File: src/rtl/game_turn_ctrl.sv
// -----------------------------------------------------------------------------
// game_turn_ctrl
//
// Turn sequencer for the two-player, ten-slot add-mod-10 game. This block is
// the only writer of the slot status register. It accepts committed moves,
// checks them, applies them, looks for a winner, hands the turn over, and
// forfeits a turn when too many time-base ticks pass without a move.
//
// Parameters
//   INIT_VAL    value loaded into every slot at game start (1..9)
//   TURN_TICKS  ticks allowed per turn before the turn is forfeited (2..255)
//
// Ports
//   clk            system clock, rising edge
//   rst_n          asynchronous active-low reset
//   start_i        one-cycle pulse, starts a game from IDLE or GAME_OVER
//   tick_i         one-cycle time-base strobe
//   move_valid_i   one-cycle pulse, a move is presented on src/dst
//   src_idx_i      acting slot (must belong to the current player)
//   dst_idx_i      touched slot (must belong to the opponent)
//   status_o       slot values, slot s = status_o[4s+3:4s]
//                  slots 0..4 belong to player 0, slots 5..9 to player 1
//   player_o       player to move
//   busy_o         high in INIT, APPLY and CHECK
//   move_ack_o     one-cycle pulse when a move is written
//   move_nack_o    one-cycle pulse when a move is rejected
//   timeout_o      one-cycle pulse when a turn is forfeited
//   game_over_o    high while the game is over
//   winner_o       winning player, meaningful while game_over_o is high
//   turn_timer_o   ticks elapsed in the current turn
//
// Every output is driven straight from a flop.
// -----------------------------------------------------------------------------
module game_turn_ctrl #(
  parameter int INIT_VAL   = 1,
  parameter int TURN_TICKS = 10
) (
  input  logic        clk,
  input  logic        rst_n,
  input  logic        start_i,
  input  logic        tick_i,
  input  logic        move_valid_i,
  input  logic [3:0]  src_idx_i,
  input  logic [3:0]  dst_idx_i,
  output logic [39:0] status_o,
  output logic        player_o,
  output logic        busy_o,
  output logic        move_ack_o,
  output logic        move_nack_o,
  output logic        timeout_o,
  output logic        game_over_o,
  output logic        winner_o,
  output logic [7:0]  turn_timer_o
);

  typedef enum logic [2:0] {
    ST_IDLE  = 3'd0,
    ST_INIT  = 3'd1,
    ST_WAIT  = 3'd2,
    ST_APPLY = 3'd3,
    ST_CHECK = 3'd4,
    ST_OVER  = 3'd5
  } state_e;

  localparam logic [3:0]  INIT_NIB   = 4'(INIT_VAL);
  localparam logic [7:0]  TICK_LIMIT = 8'(TURN_TICKS);
  localparam logic [39:0] INIT_FILL  = {10{INIT_NIB}};

  // ---------------------------------------------------------------------------
  // Helpers
  // ---------------------------------------------------------------------------

  // Reads one slot; an out-of-range index reads as 0.
  function automatic logic [3:0] get_slot(input logic [39:0] st, input logic [3:0] idx);
    logic [3:0] v;
    v = 4'd0;
    for (int s = 0; s < 10; s++) begin
      v = (idx == 4'(s)) ? st[4*s +: 4] : v;
    end
    return v;
  endfunction

  // Returns st with one slot replaced; an out-of-range index leaves st intact.
  function automatic logic [39:0] set_slot(input logic [39:0] st, input logic [3:0] idx,
                                           input logic [3:0] val);
    logic [39:0] r;
    r = st;
    for (int s = 0; s < 10; s++) begin
      r[4*s +: 4] = (idx == 4'(s)) ? val : r[4*s +: 4];
    end
    return r;
  endfunction

  // Mod-10 add of two digits: 5-bit sum, fold once when it reaches 10.
  function automatic logic [3:0] add_mod10(input logic [3:0] a, input logic [3:0] b);
    logic [4:0] sum;
    sum = {1'b0, a} + {1'b0, b};
    if (sum >= 5'd10) begin
      sum = sum - 5'd10;
    end else begin
      sum = sum;
    end
    return sum[3:0];
  endfunction

  // True when idx is a slot of player p's row (this also bounds idx to 0..9).
  function automatic logic in_row(input logic [3:0] idx, input logic p);
    logic r;
    if (p == 1'b0) begin
      r = (idx <= 4'd4);
    end else begin
      r = (idx >= 4'd5) && (idx <= 4'd9);
    end
    return r;
  endfunction

  // True when all five slots of player p's row are zero.
  function automatic logic row_empty(input logic [39:0] st, input logic p);
    logic r;
    if (p == 1'b0) begin
      r = (st[19:0] == 20'd0);
    end else begin
      r = (st[39:20] == 20'd0);
    end
    return r;
  endfunction

  // ---------------------------------------------------------------------------
  // State
  // ---------------------------------------------------------------------------
  state_e      state_q, state_d;
  logic [39:0] status_q, status_d;
  logic        player_q, player_d;
  logic [7:0]  timer_q, timer_d;
  logic [3:0]  src_q, src_d;
  logic [3:0]  dst_q, dst_d;
  logic        winner_q, winner_d;
  logic        busy_q, busy_d;
  logic        ack_q, ack_d;
  logic        nack_q, nack_d;
  logic        timeout_q, timeout_d;
  logic        over_q, over_d;

  logic        move_ok_s;
  logic        tick_expire_s;
  logic [3:0]  src_val_s;
  logic [3:0]  dst_val_s;

  // Next-state and next-output logic for the turn sequencer.
  always_comb begin
    state_d   = state_q;
    status_d  = status_q;
    player_d  = player_q;
    timer_d   = timer_q;
    src_d     = src_q;
    dst_d     = dst_q;
    winner_d  = winner_q;
    ack_d     = 1'b0;
    nack_d    = 1'b0;
    timeout_d = 1'b0;

    // Row membership also rejects indices above 9.
    move_ok_s = in_row(src_idx_i, player_q) &&
                in_row(dst_idx_i, ~player_q) &&
                (get_slot(status_q, src_idx_i) != 4'd0) &&
                (get_slot(status_q, dst_idx_i) != 4'd0);

    // The tick that would bring the count to the limit forfeits the turn.
    tick_expire_s = ((timer_q + 8'd1) == TICK_LIMIT);

    src_val_s = get_slot(status_q, src_q);
    dst_val_s = get_slot(status_q, dst_q);

    case (state_q)
      ST_IDLE: begin
        if (start_i) begin
          state_d = ST_INIT;
        end else begin
          state_d = ST_IDLE;
        end
      end

      ST_INIT: begin
        status_d = INIT_FILL;
        player_d = 1'b0;
        timer_d  = 8'd0;
        state_d  = ST_WAIT;
      end

      ST_WAIT: begin
        if (move_valid_i && move_ok_s) begin
          // A valid move wins over a simultaneous tick.
          src_d   = src_idx_i;
          dst_d   = dst_idx_i;
          state_d = ST_APPLY;
        end else begin
          if (move_valid_i) begin
            nack_d = 1'b1;
          end else begin
            nack_d = 1'b0;
          end
          if (tick_i) begin
            if (tick_expire_s) begin
              timeout_d = 1'b1;
              player_d  = ~player_q;
              timer_d   = 8'd0;
            end else begin
              timer_d = timer_q + 8'd1;
            end
          end else begin
            timer_d = timer_q;
          end
        end
      end

      ST_APPLY: begin
        status_d = set_slot(status_q, src_q, add_mod10(src_val_s, dst_val_s));
        ack_d    = 1'b1;
        state_d  = ST_CHECK;
      end

      ST_CHECK: begin
        // Only the mover's source slot changed, so only the mover can win.
        if (row_empty(status_q, player_q)) begin
          winner_d = player_q;
          state_d  = ST_OVER;
        end else begin
          player_d = ~player_q;
          timer_d  = 8'd0;
          state_d  = ST_WAIT;
        end
      end

      ST_OVER: begin
        if (start_i) begin
          state_d = ST_INIT;
        end else begin
          state_d = ST_OVER;
        end
      end

      default: begin
        state_d = ST_IDLE;
      end
    endcase

    // Level outputs follow the state being entered so they line up with it.
    busy_d = (state_d == ST_INIT) || (state_d == ST_APPLY) || (state_d == ST_CHECK);
    over_d = (state_d == ST_OVER);
  end

  // State and output registers.
  always_ff @(posedge clk or negedge rst_n) begin
    if (!rst_n) begin
      state_q   <= ST_IDLE;
      status_q  <= 40'd0;
      player_q  <= 1'b0;
      timer_q   <= 8'd0;
      src_q     <= 4'd0;
      dst_q     <= 4'd0;
      winner_q  <= 1'b0;
      busy_q    <= 1'b0;
      ack_q     <= 1'b0;
      nack_q    <= 1'b0;
      timeout_q <= 1'b0;
      over_q    <= 1'b0;
    end else begin
      state_q   <= state_d;
      status_q  <= status_d;
      player_q  <= player_d;
      timer_q   <= timer_d;
      src_q     <= src_d;
      dst_q     <= dst_d;
      winner_q  <= winner_d;
      busy_q    <= busy_d;
      ack_q     <= ack_d;
      nack_q    <= nack_d;
      timeout_q <= timeout_d;
      over_q    <= over_d;
    end
  end

  assign status_o     = status_q;
  assign player_o     = player_q;
  assign busy_o       = busy_q;
  assign move_ack_o   = ack_q;
  assign move_nack_o  = nack_q;
  assign timeout_o    = timeout_q;
  assign game_over_o  = over_q;
  assign winner_o     = winner_q;
  assign turn_timer_o = timer_q;

endmodule

File: config.mk
export PLATFORM = asap7
export DESIGN_NAME = game_turn_ctrl
export DESIGN_NICKNAME = d
export VERILOG_FILES = /design/src/rtl/game_turn_ctrl.sv
export SDC_FILE = /design/constraint.sdc
export NUM_CORES = 1
export LEC_CHECK = 0
export BUFFER_PORTS_ARGS = -buffer_cell BUFx2_ASAP7_75t_R
export CELL_PAD_IN_SITES_DETAIL_PLACEMENT = 0
export CELL_PAD_IN_SITES_GLOBAL_PLACEMENT = 2
export CORE_ASPECT_RATIO = 0.5
export CORE_MARGIN = 1
export CORE_UTILIZATION = 25
export CORNER = TC
export CTS_CLUSTER_DIAMETER = 50
export DETAILED_ROUTE_END_ITERATION = 16
export GPL_ROUTABILITY_DRIVEN = 0
export PLACE_DENSITY = 0.61
export SKIP_CTS_REPAIR_TIMING = 1
export SLEW_MARGIN = 30
export SYNTH_ARGS = -nofsm -noshare
export SYNTH_HDL_FRONTEND = slang
export SYNTH_SLANG_ARGS = --single-unit
File: constraint.sdc
# times in ps, capacitances in fF
create_clock -name clk -period 593 [get_ports clk]
set_clock_uncertainty 10 [all_clocks]
set_input_delay 118.6 -clock clk [delete_from_list [all_inputs] [get_ports clk]]
set_output_delay 118.6 -clock clk [all_outputs]
set_load 0.5 [all_outputs]
==> results.sh, run 1 <==
export IMPL_swShare_pct=47.5
export IMPL_power_leakage_nw=79.0
export IMPL_p_clk_share_pct=16.6
export IMPL_yosys_top_cells_area="DFFASRHQNx1, AO21x1, AND2x2, AND3x1, INVx1"
export IMPL_cts_max_level=3
export IMPL_critPathLaunchType="flip-flop"
export IMPL_die_y_um=14.5
export IMPL_drtPass1Iterations=4
export IMPL_vias_per_cell=8.04
export IMPL_place_hpwl_mm=1.99
export IMPL_power_density_mw_per_mm2=8580
export IMPL_finalSetupViolCount=0
export IMPL_max_freq_mhz=1790
export IMPL_track_usage_pct=7.93
export IMPL_grt_first_pass_wirelength_mm=3.69
export IMPL_synth_top_cell_by_area="DFFASRHQNx1"
export IMPL_overflow=0
export IMPL_crit_fanout=10
export IMPL_power_net_switching_uw=364
export IMPL_cts_root_buf="BUFx8"
export IMPL_relSlewSlack_pct=50.0
export IMPL_hold_slack_ps=68.7
export IMPL_cts_buffer_depth=2
export IMPL_core_area_um2=302
export IMPL_ant_nets=0
export IMPL_synthCells=640
export IMPL_routed_wl_mm=2.57
export IMPL_port_buffers=67
export IMPL_fin_crit_sh_pct=94.4
export IMPL_netlist_area_leader_share_pct=32.2
export IMPL_syn_avg_cell_area_um2=0.121
export IMPL_p_comb_share_pct=59.0
export IMPL_min_period_ps=560
export IMPL_fp_dieW_um=26.9
export IMPL_initial_core_util_pct=25.7
export IMPL_vias=6967
export IMPL_critical_path_class="flip-flop to flip-flop"
export IMPL_row_count=45
export IMPL_fillCellCount=1495
export IMPL_multi_input_area_um2=44.9
export IMPL_n_antenna_cell=0
export IMPL_post_route_drc_count=0
export IMPL_final_max_slew_viol_count=0
export IMPL_hp_class="primary input to flip-flop"
export IMPL_intPower_uw=402
export IMPL_clk_latency_ps=58
export IMPL_ys_flop_type="DFFASRHQNx1"
export IMPL_fin_nets=787
export IMPL_utilization_pct=29.5
export IMPL_grt_setup_unrepaired="no"
export IMPL_drive_above_1_share_pct=31.7
export IMPL_tightestPinTransition_ps=160
export IMPL_routedWlPerCell_um=2.96
export IMPL_cts_made_buffers=9
export IMPL_die_area_um2=390
export IMPL_grt_pass1_vias=5969
export IMPL_grt_max_degree=36
export IMPL_setup_ws_ps=33.4
export IMPL_synth_seq_cells=66
export IMPL_syn_cell_area_um2=77.7
export IMPL_yosysWarnings=1
export IMPL_regArea_um2=25.0
export IMPL_drt_iter0_drc=196
export IMPL_area_growth_pct=14.9
export IMPL_synth_cell_types=47
export IMPL_worstSetupEndpointType="flip-flop"
export IMPL_ir_worst_vdd_mv=2.43
export IMPL_hold_viol=0
export IMPL_fin_tns_setup_ps=0
export IMPL_cp_required_ps=623
export IMPL_status="completed"
export IMPL_ys_seq_area_share_pct=32.2
export IMPL_arrival_ps=589
export IMPL_clkTransAtPathRegs_ps=18
export IMPL_maxCapViolations=0
export IMPL_dp_slack_ps=-1.81
export IMPL_ios=68
export IMPL_async_reset_ff_share_pct=100
export IMPL_cts_tree="built"
export IMPL_clock_sinks=66
export IMPL_p_seq_share_pct=24.4
[metal layers]
metal  wire length (µm)  global-route usage (%)
M2                 1140                    20.1
M3                 1170                    14.6
M4                  188                    2.23
M5                   60                    1.76
M6                    0                       0
M7                    0                       0
[power by group through the flow]
| stage | Sequential [mW] | Combinational, mW | Clock [mW] |
|---|---|---|---|
| after floorplan | 0.172 | 0.371 | 0 |
| after global placement | 0.190 | 0.449 | 0 |
| after detailed placement | 0.189 | 0.449 | 0 |
| after CTS | 0.187 | 0.449 | 0.130 |
| after global routing | 0.189 | 0.474 | 0.134 |
| final | 0.187 | 0.452 | 0.127 |
[layout make-up]
cell class / count / area share (%)
Multi-Input combinational cell: 441 / 50.3
Sequential cell: 66 / 28.0
Timing Repair Buffer: 92 / 7.98
Inverter: 96 / 4.90
Tie cell: 66 / 3.23
Tap cell: 90 / 2.94
Clock buffer: 10 / 1.99
Clock inverter: 6 / 0.669
[metrics by stage]
stage	std cells	area (µm²)	total power, mW
after detailed placement	847	86.5	0.639
final	867	89.3	0.766
after global routing	867	89.3	0.798
after floorplan	705	80.6	0.543
after CTS	863	88.9	0.766
after global placement	847	86.5	0.639
[path summary, 6_finish.rpt]
kind                                          endpoint  slack [ps]  depth (start not counted)            startpoint
hold / removal                   move_nack_o$_DFF_PN0_          69                          2          move_valid_i
setup reg to reg              status_o[31]$_DFFE_PN0P_          33                         12  dst_q[2]$_DFFE_PN0P_
max in group asynchronous  turn_timer_o[5]$_DFFE_PN0P_         380                          2                 rst_n
min in group asynchronous     status_o[28]$_DFFE_PN0P_          70                          1                 rst_n
setup / recovery              status_o[31]$_DFFE_PN0P_          33                         12  dst_q[2]$_DFFE_PN0P_
hold reg to reg                   winner_o$_DFFE_PN0P_          77                          3  winner_o$_DFFE_PN0P_
[synthesized netlist by cell type (7+ instances only)]
master and count:
AND5x1 11, DFFASRHQNx1 66, INVx1 86, OA211x2 15, NAND2x1 36, AO21x1 64
AOI21x1 14, OR2x2 9, AO32x1 15, INVx2 8, OR5x1 7, BUFx2 16
AND2x2 44, OR4x1 12, NOR2x1 21, OAI21x1 9, OR3x1 39, OA21x2 26
AND3x1 43, BUFx6f 7, BUFx3 11, AO21x2 16, AND4x1 20
[flip-flops by register name (all words and copies together), names as in the netlist, 3 cells and up]
name          flops
turn_timer_o      8
state_q           3
status_o         40
dst_q             4
src_q             4
[critical path: stages, from the launching register on]
cell and delay, ps:
DFFASRHQNx1 92, OR3x1 50, OR3x1 32, OA211x2 37, AND4x1 27, NOR2x1 21
INVx2 13, FAx1 56, INVx1 25, OA211x2 47, OR4x1 42, AOI21x1 48
AO21x2 38
[kinds of logic (layout without fill, tap and decap cells)]
group	Yosys count	after routing	synth area share [%]
other	1	66	0.0563
AO/OA/AOI/OAI	190	190	27.4
flip-flops	66	66	32.2
adder cells (fa/ha/maj)	3	3	0.694
AND/OR/NAND/NOR	248	248	29.7
buffers and inverters	132	204	9.98
[layout by cell type (no fill, tap or decap), types with 12 or more instances in the layout]
cell type	Yosys	layout
AND4x1	20	20
BUFx3	11	24
OR4x1	12	12
AOI21x1	14	14
DFFASRHQNx1	66	66
AO32x1	15	15
NAND2x1	36	36
INVx1	86	86
OR3x1	39	39
OA21x2	26	26
AO21x1	64	64
AND3x1	43	43
TIEHIx1	1	66
AND2x2	44	44
AO21x2	16	16
NOR2x1	21	21
BUFx2	16	67
OA211x2	15	15
Note: power is estimated with default switching activity, not from simulation.
==> run 2, diff against run 1 <==
--- a/config.mk
+++ b/config.mk
@@ -5,6 +5,7 @@
 export SDC_FILE = /design/constraint.sdc
 export NUM_CORES = 1
 export LEC_CHECK = 0
+export ABC_AREA = 1
 export BUFFER_PORTS_ARGS = -buffer_cell BUFx2_ASAP7_75t_R
 export CELL_PAD_IN_SITES_DETAIL_PLACEMENT = 0
 export CELL_PAD_IN_SITES_GLOBAL_PLACEMENT = 2
==> results.sh, run 2 <==
export IMPL_clkTransAtPathRegs_ps=15
export IMPL_drt_iter0_drc=122
export IMPL_fin_crit_sh_pct=94.7
export IMPL_relSlewSlack_pct=40.9
export IMPL_netlist_area_leader_share_pct=31.7
export IMPL_die_y_um=14.6
export IMPL_power_leakage_nw=68.0
export IMPL_hp_class="flip-flop to flip-flop"
export IMPL_min_from="winner_o$_DFFE_PN0P_"
export IMPL_fin_nets=796
export IMPL_total_power_uw=901
export IMPL_cts_tree="built"
export IMPL_syn_cell_area_um2=79.0
export IMPL_drive_above_1_share_pct=20.4
export IMPL_synthCells=649
export IMPL_core_area_um2=311
export IMPL_r2r_start="src_q[3]$_DFFE_PN0P_"
export IMPL_vias=6124
export IMPL_p_clk_share_pct=14.0
export IMPL_syn_avg_cell_area_um2=0.122
export IMPL_grt_first_pass_wirelength_mm=3.36
export IMPL_clock_sinks=66
export IMPL_layout_commonest_cell="INVx1"
export IMPL_yosysWarnings=1
export IMPL_routed_wl_mm=2.27
export IMPL_largest_register_ff_count=40
export IMPL_reg2regPathDepth=14
export IMPL_ys_seq_area_share_pct=31.7
export IMPL_synth_top_cell_by_area="DFFASRHQNx1"
export IMPL_synth_cell_types=37
export IMPL_n_antenna_cell=0
export IMPL_min_period_ps=561
export IMPL_power_net_switching_uw=448
export IMPL_yosys_top_cells_area="DFFASRHQNx1, NOR2x1, AOI21x1, NAND2x1, INVx1"
export IMPL_synth_seq_cells=66
export IMPL_routedWlPerCell_um=2.59
export IMPL_hold_slack_ps=66.8
export IMPL_async_reset_ff_share_pct=100
export IMPL_intPower_uw=453
export IMPL_row_count=46
export IMPL_initial_core_util_pct=25.4
export IMPL_crit_fanout=10
export IMPL_ys_flop_type="DFFASRHQNx1"
export IMPL_whs_path_depth=2
export IMPL_place_hpwl_mm=1.80
export IMPL_ios=68
export IMPL_finalSetupViolCount=0
export IMPL_hold_end="winner_o$_DFFE_PN0P_"
export IMPL_critical_path_class="flip-flop to flip-flop"
export IMPL_drtPass1Iterations=3
export IMPL_ir_worst_vdd_mv=1.74
export IMPL_grt_setup_unrepaired="no"
export IMPL_post_route_drc_count=0
export IMPL_cp_required_ps=620
export IMPL_power_density_mw_per_mm2=9930
export IMPL_final_max_slew_viol_count=0
export IMPL_grt_pass1_vias=5570
export IMPL_arrival_ps=589
export IMPL_maxCapViolations=0
export IMPL_status="completed"
export IMPL_cts_root_buf="BUFx8"
export IMPL_area_growth_pct=14.9
export IMPL_overflow=0
export IMPL_port_buffers=67
export IMPL_worstSetupEndpointType="flip-flop"
export IMPL_worstReg2RegEnd="status_o[2]$_DFFE_PN0P_"
export IMPL_p_seq_share_pct=27.6
export IMPL_r2r_slack_ps=32
export IMPL_layout_common_cells="INVx1, NOR2x1, NAND2x1"
export IMPL_yosysMostFrequentCell="INVx1"
export IMPL_clk_latency_ps=57
export IMPL_swShare_pct=49.7
export IMPL_cts_buffer_depth=2
export IMPL_synth_common_cells="INVx1, NOR2x1, NAND2x1"
export IMPL_hold_viol=0
export IMPL_critPathLaunchType="flip-flop"
export IMPL_max_freq_mhz=1780
export IMPL_vias_per_cell=6.98
export IMPL_p_comb_share_pct=58.4
export IMPL_cts_max_level=3
export IMPL_fin_tns_setup_ps=0
export IMPL_die_area_um2=395
export IMPL_track_usage_pct=7.21
export IMPL_grt_max_degree=40
export IMPL_tightestPinTransition_ps=189
export IMPL_cts_made_buffers=9
export IMPL_ant_nets=0
export IMPL_fp_dieW_um=27.1
run 2: changes by cell type in the layout (fill, tap and decap cells not counted), sizes merged, moves of 15 or more:
cell and delta:
AND4 -16, OR3 -31, AO21 -43, OAI21 +15, AND3 -15, OA21 -23, NAND2 +39, AOI21 +42
NOR2 +81, NAND3 +21
run 2: worst max-delay path by stage:
stage                               from                  endpoint  slack [ps]  cells after the start
floorplan           dst_q[2]$_DFFE_PN0P_   status_o[3]$_DFFE_PN0P_          39                     13
global placement    src_q[0]$_DFFE_PN0P_   status_o[5]$_DFFE_PN0P_          23                     13
detailed placement  src_q[0]$_DFFE_PN0P_   status_o[5]$_DFFE_PN0P_          22                     13
CTS                 src_q[0]$_DFFE_PN0P_   status_o[1]$_DFFE_PN0P_          26                     13
global route        src_q[3]$_DFFE_PN0P_  status_o[14]$_DFFE_PN0P_           5                     14
finish              src_q[3]$_DFFE_PN0P_   status_o[2]$_DFFE_PN0P_          32                     14
run 2: area by class of cell:
cell class	count	area, µm²
Tap cell	92	2.68
Clock buffer	14	2.30
Fill cell	1551	220
Tie cell	66	2.89
Timing Repair Buffer	80	6.14
Clock inverter	1	0.0729
Sequential cell	66	25.0
Inverter	111	5.02
Multi-Input combinational cell	447	46.6
run 2: cells by family (layout without fill, tap and decap cells):
kind of cell | count (synthesis) | after routing | synth area share [%]
xor gates and xnor gates | 6 | 6 | 1.24
AOI/OAI and AO/OA | 142 | 142 | 20.2
and+or+nand+nor | 297 | 297 | 37.1
adders and majority gates | 2 | 2 | 0.517
other | 1 | 66 | 0.0554
DFF | 66 | 66 | 31.7
buffers and inverters | 135 | 206 | 9.25
run 2: power by group through the flow:
| stage | clock (mW) | sequential [mW] | combinational (mW) |
|---|---|---|---|
| final | 0.126 | 0.249 | 0.526 |
| after floorplan | 0 | 0.237 | 0.427 |
| after global placement | 0 | 0.254 | 0.525 |
| after detailed placement | 0 | 0.254 | 0.527 |
| after CTS | 0.130 | 0.251 | 0.528 |
| after global routing | 0.134 | 0.253 | 0.559 |
run 2: critical path: stages (launching register included):
cell         delay (ps)
DFFASRHQNx1          84
INVx1                28
NOR2x2               27
AND2x2               36
AO32x1               32
OR5x1                55
NAND2x2              26
AOI21x1              16
AOI21x1              17
FAx1                 75
BUFx3                30
AOI21x1              15
AOI21x1              23
NAND2x2              36
AOI21x1              20
run 2: metrics by stage:
step	cells	setup WS, ps	utilization, %	cell area [µm²]
after floorplan	714	39.1	-	81.8
after global routing	877	5.31	29.2	90.7
after detailed placement	860	21.9	28.3	88.1
after CTS	875	25.5	29.1	90.5
after global placement	860	22.9	28.3	88.1
final	877	31.7	29.2	90.7
run 2: metal layers:
metal	routed length [µm]	GRT usage, %	vias up
M4	163	2.79	74
M1	-	-	2292
M3	1070	13.9	272
M7	0	0	-
M6	0	0	0
M2	979	16.8	3486
M5	62	1.62	0
==> run 3, diff against run 2 <==
--- a/config.mk
+++ b/config.mk
@@ -6,17 +6,17 @@
 export NUM_CORES = 1
 export LEC_CHECK = 0
 export ABC_AREA = 1
-export BUFFER_PORTS_ARGS = -buffer_cell BUFx2_ASAP7_75t_R
+export BUFFER_PORTS_ARGS = -buffer_cell BUFx4_ASAP7_75t_R
 export CELL_PAD_IN_SITES_DETAIL_PLACEMENT = 0
 export CELL_PAD_IN_SITES_GLOBAL_PLACEMENT = 2
 export CORE_ASPECT_RATIO = 0.5
-export CORE_MARGIN = 1
 export CORE_UTILIZATION = 25
 export CORNER = TC
 export CTS_CLUSTER_DIAMETER = 50
 export DETAILED_ROUTE_END_ITERATION = 16
 export GPL_ROUTABILITY_DRIVEN = 0
 export PLACE_DENSITY = 0.61
+export RECOVER_POWER = 100
 export SKIP_CTS_REPAIR_TIMING = 1
 export SLEW_MARGIN = 30
 export SYNTH_ARGS = -nofsm -noshare
==> results.sh, run 3 (same netlist as run 2, synthesis figures left out) <==
export IMPL_status="finished, violations left"
export IMPL_violations="slew limit"
export IMPL_grt_pass1_vias=5407
export IMPL_endpoint="status_o[27]$_DFFE_PN0P_"
export IMPL_hold_viol=0
export IMPL_core_area_um2=311
export IMPL_fp_dieW_um=27.1
export IMPL_fillCellCount=1507
export IMPL_row_count=46
export IMPL_reg2regPathDepth=13
export IMPL_worstSetupEndpointType="flip-flop"
export IMPL_clock_sinks=66
export IMPL_die_y_um=14.6
export IMPL_ant_nets=0
export IMPL_finalInstanceArea_um2=92.7
export IMPL_maxCapViolations=0
export IMPL_r2r_slack_ps=27
export IMPL_track_usage_pct=7.25
export IMPL_arrival_ps=593
export IMPL_top_layer="M5"
export IMPL_layout_commonest_cell="INVx1"
export IMPL_hold_slack_ps=66.9
export IMPL_port_buffers=67
export IMPL_power_density_mw_per_mm2=10100
export IMPL_place_hpwl_mm=1.82
export IMPL_relSlewSlack_pct=-4.79
export IMPL_fin_crit_sh_pct=95.4
export IMPL_finalSetupViolCount=0
export IMPL_power_leakage_nw=72.4
export IMPL_vias=6066
export IMPL_p_seq_share_pct=26.6
export IMPL_critPathMaxStageDelay_ps=87
export IMPL_critical_path_class="flip-flop to flip-flop"
export IMPL_fin_tns_setup_ps=0
export IMPL_tightestPinTransition_ps=335
export IMPL_layout_common_cells="INVx1, NOR2x1, NAND2x1"
export IMPL_cts_root_buf="BUFx8"
export IMPL_r2r_start="src_q[0]$_DFFE_PN0P_"
export IMPL_overflow=0
export IMPL_cp_required_ps=620
export IMPL_startpoint="src_q[0]$_DFFE_PN0P_"
export IMPL_worstReg2RegEnd="status_o[27]$_DFFE_PN0P_"
export IMPL_place_area_um2=90.1
export IMPL_ios=68
export IMPL_intPower_uw=490
export IMPL_swShare_pct=47.9
export IMPL_cts_made_buffers=9
export IMPL_total_power_uw=940
export IMPL_max_freq_mhz=1770
export IMPL_largest_register_ff_count=40
export IMPL_final_max_slew_viol_count=38
export IMPL_wl_m4_um=131
export IMPL_vias_per_cell=6.92
export IMPL_critPathLaunchType="flip-flop"
export IMPL_area_growth_pct=17.4
export IMPL_initial_core_util_pct=25.4
export IMPL_fin_nets=795
export IMPL_routed_wl_mm=2.31
export IMPL_p_clk_share_pct=14.8
export IMPL_crit_fanout=7
export IMPL_die_area_um2=395
export IMPL_drtPass1Iterations=3
export IMPL_ir_worst_vdd_mv=1.80
export IMPL_dp_slack_ps=25.8
export IMPL_clkTransAtPathRegs_ps=15
export IMPL_power_net_switching_uw=450
export IMPL_setup_ws_ps=27.5
export IMPL_worstPathCellList="NOR2x1, AND2x2, AO32x1, OR5x1, NAND2x2, AOI21x1, AOI21x1, FAx1, BUFx2, AOI21x1, OR3x1, BUFx6f, AOI21x1"
export IMPL_p_comb_share_pct=58.6
export IMPL_grt_setup_unrepaired="no"
export IMPL_cts_max_level=3
export IMPL_crit_top_cell="AOI21x1"
export IMPL_cts_buffer_depth=2
export IMPL_drive_above_1_share_pct=19.6
export IMPL_clk_latency_ps=57
export IMPL_post_route_drc_count=0
export IMPL_routedWlPerCell_um=2.63
export IMPL_cp_slowest_cell="DFFASRHQNx1"
export IMPL_m3_length_mm=1.06
export IMPL_routedLengthm2_mm=1.05
export IMPL_drt_iter0_drc=115
export IMPL_min_period_ps=566
export IMPL_cts_tree="built"
export IMPL_n_antenna_cell=0
export IMPL_hp_class="flip-flop to flip-flop"
export IMPL_grt_max_degree=67
export IMPL_grt_first_pass_wirelength_mm=3.35
-- run 3: changes by cell type in the layout (fill, tap and decap cells not counted), sizes merged --
cell / change
INV: -1
-- run 3: worst min-delay path by stage --
stage	startpoint	end	slack (ps)	cells past startpoint
detailed placement	winner_o$_DFFE_PN0P_	winner_o$_DFFE_PN0P_	67	2
global route	winner_o$_DFFE_PN0P_	winner_o$_DFFE_PN0P_	70	2
CTS	winner_o$_DFFE_PN0P_	winner_o$_DFFE_PN0P_	67	2
finish	winner_o$_DFFE_PN0P_	winner_o$_DFFE_PN0P_	67	2
global placement	winner_o$_DFFE_PN0P_	winner_o$_DFFE_PN0P_	67	2
floorplan	winner_o$_DFFE_PN0P_	winner_o$_DFFE_PN0P_	64	2
-- run 3: power groups by stage --
stage | logic (mW) | registers [mW] | clock network (mW)
after detailed placement | 0.557 | 0.253 | 0
after CTS | 0.558 | 0.251 | 0.142
after floorplan | 0.427 | 0.237 | 0
final | 0.551 | 0.250 | 0.139
after global routing | 0.581 | 0.254 | 0.147
after global placement | 0.556 | 0.253 | 0
-- run 3: through the flow --
stage,utilization [%],cells
global route,29.8,876
CTS,29.8,876
detailed placement,29.0,861
floorplan,-,714
finish,29.8,876
global placement,29.0,861
-- run 3: metal layers --
metal / up-vias / GRT usage, %
M1: 2290 / -
M2: 3462 / 17.3
M3: 246 / 13.6
M4: 68 / 2.47
M5: 0 / 1.92
M6: 0 / 0
M7: - / 0
-- run 3: cell type report --
| cell class | count | area [µm²] | area share (%) |
|---|---|---|---|
| Clock buffer | 15 | 2.68 | 2.89 |
| Inverter | 111 | 4.96 | 5.35 |
| Multi-Input combinational cell | 447 | 46.5 | 50.2 |
| Sequential cell | 66 | 25.0 | 27.0 |
| Tap cell | 92 | 2.68 | 2.89 |
| Tie cell | 66 | 2.89 | 3.12 |
| Timing Repair Buffer | 79 | 7.90 | 8.53 |
-- run 3: critical path: cells and delay by family, from the launching register on --
kind	cells	cell delay, ps
adders and majority gates	1	75
AOI/OAI and AO/OA	5	90
buffers and inverters	2	64
and+or+nand+nor	5	214
DFF	1	87
